--- config.mk ---
export PLATFORM = ihp-sg13g2
export DESIGN_NAME = window_7x7_gen
export DESIGN_NICKNAME = d
export VERILOG_FILES = /design/src/rtl/nn_win_pkg.sv /design/src/rtl/window_7x7_gen_line_buffer_ram.sv /design/src/rtl/window_7x7_gen.sv
export SDC_FILE = /design/constraint.sdc
export NUM_CORES = 2
export LEC_CHECK = 0
export ABC_AREA = 1
export BUFFER_PORTS_ARGS = -buffer_cell sg13g2_buf_2
export CAP_MARGIN = 15
export CORE_ASPECT_RATIO = 2
export CORE_MARGIN = 18
export CORE_UTILIZATION = 62
export DETAILED_ROUTE_END_ITERATION = 16
export GPL_TIMING_DRIVEN = 0
export PLACE_DENSITY = 0.84
export SLEW_MARGIN = 20
export SYNTH_ARGS = -nofsm -noshare
export SYNTH_HDL_FRONTEND = slang
export SYNTH_SLANG_ARGS = --single-unit
--- constraint.sdc ---
create_clock -name clk -period 3.4 [get_ports clk]
set_input_delay 0 -clock clk [delete_from_list [all_inputs] [get_ports clk]]
set_output_delay 0 -clock clk [all_outputs]
set_load 0.03 [all_outputs]
--- src/rtl/nn_win_pkg.sv ---
// Shared window geometry and pixel/row word types for the 7x7 window generator.
package nn_win_pkg;

  localparam int WIN_SIZE = 7;
  localparam int PIX_W    = 8;

  typedef logic [PIX_W-1:0]          pix_t;
  typedef logic [WIN_SIZE*PIX_W-1:0] win_row_t;

endpackage

--- src/rtl/window_7x7_gen_line_buffer_ram.sv ---
// Single-port line buffer: combinational read of the old word, write on the clock edge,
// so a read and a write to the same address in one cycle return the previous contents.
module line_buffer_ram #(
  parameter int DEPTH = 28,
  parameter int WIDTH = 8,
  parameter int AW    = $clog2(DEPTH)
) (
  input  logic             clk,
  input  logic             we,
  input  logic [AW-1:0]    addr,
  input  logic [WIDTH-1:0] wr_data,
  output logic [WIDTH-1:0] rd_data
);

  logic [WIDTH-1:0] mem [DEPTH];

  always_ff @(posedge clk) begin
    if (we) mem[addr] <= wr_data;
  end

  assign rd_data = mem[addr];

endmodule

--- src/rtl/window_7x7_gen.sv ---
// Raster pixel stream to 7x7 neighbourhood window generator feeding neuron_unit.
// Optional macro WIN_COUNT_EN adds a saturating 16-bit emitted-window counter (win_cnt).
module window_7x7_gen
  import nn_win_pkg::*;
#(
  parameter int IMG_WIDTH = 28,
  parameter int PIX_W     = 8
) (
  input  logic                     clk,
  input  logic                     reset,
  input  logic                     de_in,
  input  logic                     sof_in,
  input  logic [PIX_W-1:0]         pix_in,
  output logic                     de_out,
  output logic [WIN_SIZE*PIX_W-1:0] line_0_out,
  output logic [WIN_SIZE*PIX_W-1:0] line_1_out,
  output logic [WIN_SIZE*PIX_W-1:0] line_2_out,
  output logic [WIN_SIZE*PIX_W-1:0] line_3_out,
  output logic [WIN_SIZE*PIX_W-1:0] line_4_out,
  output logic [WIN_SIZE*PIX_W-1:0] line_5_out,
  output logic [WIN_SIZE*PIX_W-1:0] line_6_out
`ifdef WIN_COUNT_EN
  ,
  output logic [15:0]              win_cnt
`endif
);

  localparam int AW    = $clog2(IMG_WIDTH);
  localparam int ROW_W = WIN_SIZE * PIX_W;
  localparam int NLB   = WIN_SIZE - 1;

  localparam logic [AW-1:0] COL_LAST = AW'(IMG_WIDTH - 1);
  localparam logic [AW-1:0] COL_MIN  = AW'(WIN_SIZE - 1);
  localparam logic [2:0]    ROW_SAT  = 3'(WIN_SIZE - 1);

  logic [AW-1:0]    col_cnt;
  logic [2:0]       row_cnt;
  logic [AW-1:0]    addr;
  logic [2:0]       row_eff;
  logic             win_valid;
  logic [PIX_W-1:0] lb_rd   [NLB];
  logic [PIX_W-1:0] lb_wr   [NLB];
  logic [PIX_W-1:0] col_vec [WIN_SIZE];
  logic [ROW_W-1:0] win     [WIN_SIZE];

  // A start-of-frame pixel is column 0 / row 0 regardless of where the counters were.
  assign addr      = sof_in ? '0 : col_cnt;
  assign row_eff   = sof_in ? '0 : row_cnt;
  assign win_valid = (row_eff >= ROW_SAT) && (addr >= COL_MIN);

  always_comb begin
    lb_wr[0] = pix_in;
    for (int k = 1; k < NLB; k++) lb_wr[k] = lb_rd[k-1];
    for (int k = 0; k < NLB; k++) col_vec[k] = lb_rd[NLB-1-k];
    col_vec[WIN_SIZE-1] = pix_in;
  end

  for (genvar g = 0; g < NLB; g++) begin : g_lb
    line_buffer_ram #(
      .DEPTH (IMG_WIDTH),
      .WIDTH (PIX_W)
    ) u_lb (
      .clk     (clk),
      .we      (de_in),
      .addr    (addr),
      .wr_data (lb_wr[g]),
      .rd_data (lb_rd[g])
    );
  end

  always_ff @(posedge clk) begin
    if (reset) begin
      col_cnt <= '0;
      row_cnt <= '0;
    end else if (de_in) begin
      if (sof_in) begin
        col_cnt <= AW'(1);
        row_cnt <= '0;
      end else if (col_cnt == COL_LAST) begin
        col_cnt <= '0;
        if (row_cnt != ROW_SAT) row_cnt <= row_cnt + 3'd1;
      end else begin
        col_cnt <= col_cnt + AW'(1);
      end
    end
  end

  // The window advances on every accepted pixel, valid or not, so it is primed
  // by the time the first full neighbourhood is reached.
  always_ff @(posedge clk) begin
    if (reset) begin
      for (int k = 0; k < WIN_SIZE; k++) win[k] <= '0;
      de_out <= 1'b0;
    end else begin
      de_out <= de_in && win_valid;
      if (de_in) begin
        for (int k = 0; k < WIN_SIZE; k++)
          win[k] <= {win[k][ROW_W-PIX_W-1:0], col_vec[k]};
      end
    end
  end

  assign line_0_out = win[0];
  assign line_1_out = win[1];
  assign line_2_out = win[2];
  assign line_3_out = win[3];
  assign line_4_out = win[4];
  assign line_5_out = win[5];
  assign line_6_out = win[6];

`ifdef WIN_COUNT_EN
  always_ff @(posedge clk) begin
    if (reset) begin
      win_cnt <= '0;
    end else if (de_in && sof_in) begin
      win_cnt <= '0;
    end else if (de_in && win_valid && (win_cnt != 16'hFFFF)) begin
      win_cnt <= win_cnt + 16'd1;
    end
  end
`endif

endmodule

==> flow_summary.toml <==
[global_route]
grt_pass1_vias = 75920
grt_max_degree = 17
antenna_found_initial = 3
grt_usage_pct = 26.05
grt_pass1_wl_um = 788900
overflow = 0

[detailed_routing]
drt_drc_violations_left = 0
antenna_left = 0
first_pass_iters = 6
viasPerCell = 6.820
wl_metal3_um = 192800
dr_wl_metal4_um = 180100
finalWirelength_um = 603100
metal2_length_um = 223800
avgRoutedWirePerCell_um = 47.72
drt_iter0_drc = 12720
via_count = 86190

[sta]
tightest_slew_ns = 0.9153
rsz0062_at_grt = "false"
drv_fanout = 4
fin_skew_ns = 0.02998
final-max-slew-violation-count = 0
report.final.hold_viol_count = 0
relSlewSlack_pct = 63.50
fin_ws_ns = -0.1389
setup_viol = 112
fmax_mhz = 282.6
timing.final.crit_period_ns = 3.539
setup_tns_ns = -4.647
timing.final.crit_share_pct = 104.1
fin_hold_ws_ns = 0.1789

[die]
coreArea_um2 = 250400
io_pins = 405
initial_core_util_pct = 62.24
num_rows = 187
die_area_um2 = 291000
taps = 0
fp.dieH_um = 745.1
die_x_um = 390.5

[power]
p_switching_mw = 9.610
fin_total_pwr_mw = 51.37
ir_worst_vdd_uv = 16610
p_int_mw = 41.76
power.clock.fraction_pct = 35.4
pwr-share-seq_pct = 56.2
power.density_nw_per_um2 = 270.4
p_sw_share_pct = 18.71
p_comb_share_pct = 8.4
leakage_nw = 5197

[clock_network]
path_clk_slew_ns = 0.03
clkLatencyLatePin_ns = 0.47
cts_tree = "built"
htreeDepth = 5
cts_made_buffers = 268
cts_root_buf = "buf_16"
clockBufferDepth = 4
cts.sinks = 1745

[setup_path]
endpoint_kind = "register"
critPathSlowestCell = "buf_1"
r2r_slack_ns = -0.13
r2r-start = "col_cnt[3]"
crit_buf_inv = 12
r2r_cells = 16
path_class = "in -> reg"
critPathMostFrequentCell = "buf_1"
crit_arrival_ns = 3.89
crit_family = "buffers and inverters"
required_ns = 3.75
crit_fanout = 8
crit_cells = 21
path_cells = "buf_16 > dlygate4sd3_1 > buf_1 > nor2_2 > inv_4 > nor2_2 > inv_2 > nor2_2 > buf_8 > buf_8 > buf_1 > nand2_1 > nand2_1 > nor2_1 > nand2_2 > buf_8 > buf_1 > buf_16 > buf_1 > nand2_2 > nand2_1"
r2r-end = "g_lb[3].u_lb.mem[2][5]"
cp-start-kind = "primary input"
critPathMaxStageDelay_ns = 0.61

[placement]
routabilityCongestion = 0.6456
place_ws_ns = -1.005
hpwlAfterDp_um = 492100
placed_cells = 12340
port-buffer-count = 401

[synth]
syn_area_per_cell_um2 = 16.38
syn_area_um2 = 155900
synth_cells = 9514
ys_warn_count = 2
ys_types = 28
synth_seq_cells = 1745
ys_seq_area_share_pct = 54.85

[layout]
final-seq-area_um2 = 85490
syn_to_final_growth_pct = 21.91
final_nets = 12640
multi_input_area_um2 = 54890
layout-drive-gt1-share_pct = 15.89
fillers = 10370
fin_cells = 12640

[worst_hold_path]
hold_depth = 3
hold_start = "de_in"
hp-class = "in -> reg"
whs_endpoint = "col_cnt[4]"

[outcome]
outcome = "finished, violations left"
violations = "fanout limit, setup timing"

[run]
maxCapViolCount = 0
[logic make-up (layout without fill, tap and decap cells)]
group / count (synthesis) / in the layout / synth area share (%)
compound gates: 1195 / 1195 / 7.331
xor+xnor: 1 / 1 / 0.009314
buf+inv: 989 / 2364 / 9.933
flops: 1745 / 1745 / 54.85
other cells: 1 / 1750 / 0.004657
simple gates: 5583 / 5583 / 27.87
[how the worst max path moves through the flow]
stage,from,slack [ns],end
6_report,sof_in,-0.14,g_lb[3].u_lb.mem[5][3]
5_1_grt,col_cnt[3],0.0002,g_lb[2].u_lb.mem[2][2]
3_3_place_gp,col_cnt[3],1.07,g_lb[3].u_lb.mem[4][5]
2_1_floorplan,col_cnt[1],2.03,win[0][175]
4_1_cts,col_cnt[1],0.004,g_lb[5].u_lb.mem[4][5]
3_5_place_dp,sof_in,-1.01,g_lb[5].u_lb.mem[3][1]
[worst register-to-register path, stage by stage, from the launching register on]
cell	delay, ns
dfrbpq_1	0.19
buf_8	0.09
nand2_1	0.07
nor2_1	0.19
buf_2	0.20
buf_1	0.28
buf_1	0.59
nand2_1	0.48
nand2_1	0.10
nor2_1	0.06
nand2_2	0.16
buf_8	0.16
buf_1	0.26
buf_16	0.15
buf_1	0.28
nand2_2	0.10
nand2_1	0.05
[layout make-up]
class / count / share of cell area [%]
inverter: 239 / 0.8012
clock buffer: 274 / 6.541
multi-input combinational: 6779 / 28.89
buffer: 750 / 7.346
sequential: 1745 / 44.99
clock inverter: 1 / 0.002865
tie: 1745 / 6.666
timing repair buffer: 1100 / 4.744
antenna: 5 / 0.01432
[metrics by stage]
stage / instance area (µm²) / utilization [%]
floorplan: 168500 / -
global placement: 172200 / 68.75
detailed placement: 177100 / 70.74
CTS: 189900 / 75.82
global route: 190000 / 75.87
finish: 190000 / 75.88
[repair_timing]
item / CTS / global route
pin swaps: 0 / 1
hold buffers: 11 / 2
gates resized for setup: 63 / 24
endpoints found under the hold margin: 105 / 4
endpoints found under the setup margin: 865 / 202
setup buffers: 0 / 1
[sequential cells by signal (all words and copies together) (netlist names)]
signal and flops:
g_lb.u_lb.mem 1344, row_cnt 3, win 392, de_out 1
col_cnt 5
[cells in the mapped netlist]
cell | number | area, µm²
nand2_1 | 4220 | 30630
dfrbpq_1 | 1745 | 85490
a21oi_1 | 482 | 4373
nand2_2 | 408 | 4442
o21ai_1 | 391 | 3547
nor2_1 | 388 | 2816
nor2b_1 | 351 | 3184
a22oi_1 | 319 | 3461
buf_8 | 261 | 6156
buf_4 | 196 | 2845
inv_1 | 191 | 1040
buf_2 | 132 | 1198
buf_1 | 93 | 675.0
nor2b_2 | 84 | 1067
nand3_1 | 78 | 707.6
buf_16 | 68 | 3084
nor2_2 | 49 | 533.4
inv_2 | 23 | 166.9
inv_4 | 19 | 206.8
inv_8 | 6 | 108.9
a21oi_2 | 2 | 29.03
nor3_1 | 2 | 18.14
a221oi_1 | 1 | 14.52
and2_1 | 1 | 9.072
nand4_1 | 1 | 10.89
nor3_2 | 1 | 16.33
tiehi | 1 | 7.258
xnor2_1 | 1 | 14.52
[power groups by stage]
stage | Sequential (mW) | Combinational, mW | Clock, mW
after floorplan | 29.1 | 2.26 | 0
after CTS | 28.9 | 4.04 | 17.8
after global placement | 29.1 | 3.52 | 0
after global routing | 28.9 | 4.38 | 18.5
final | 28.9 | 4.31 | 18.2
after detailed placement | 29.1 | 4.00 | 0
[metal layers]
layer / track usage, % / share of wire [%] / vias up
Metal3: 29.66 / 32 / 9275
Metal2: 57.63 / 37 / 39930
Metal4: 21.90 / 30 / 1224
Metal1: - / - / 35770
Metal5: 0.1768 / 1.1 / -
[cells in the final DEF (no fill, tap or decap), drive strengths merged]
| master | netlist | layout |
|---|---|---|
| a21oi | 484 | 484 |
| a221oi | 1 | 1 |
| a22oi | 319 | 319 |
| and2 | 1 | 1 |
| antennanp | 0 | 5 |
| buf | 750 | 2111 |
| dfrbpq | 1745 | 1745 |
| dlygate4sd3 | 0 | 13 |
| inv | 239 | 240 |
| nand2 | 4628 | 4628 |
| nand3 | 78 | 78 |
| nand4 | 1 | 1 |
| nor2 | 437 | 437 |
| nor2b | 435 | 435 |
| nor3 | 3 | 3 |
| o21ai | 391 | 391 |
| tiehi | 1 | 1745 |
| xnor2 | 1 | 1 |
Power figures use the tool's default switching activity.
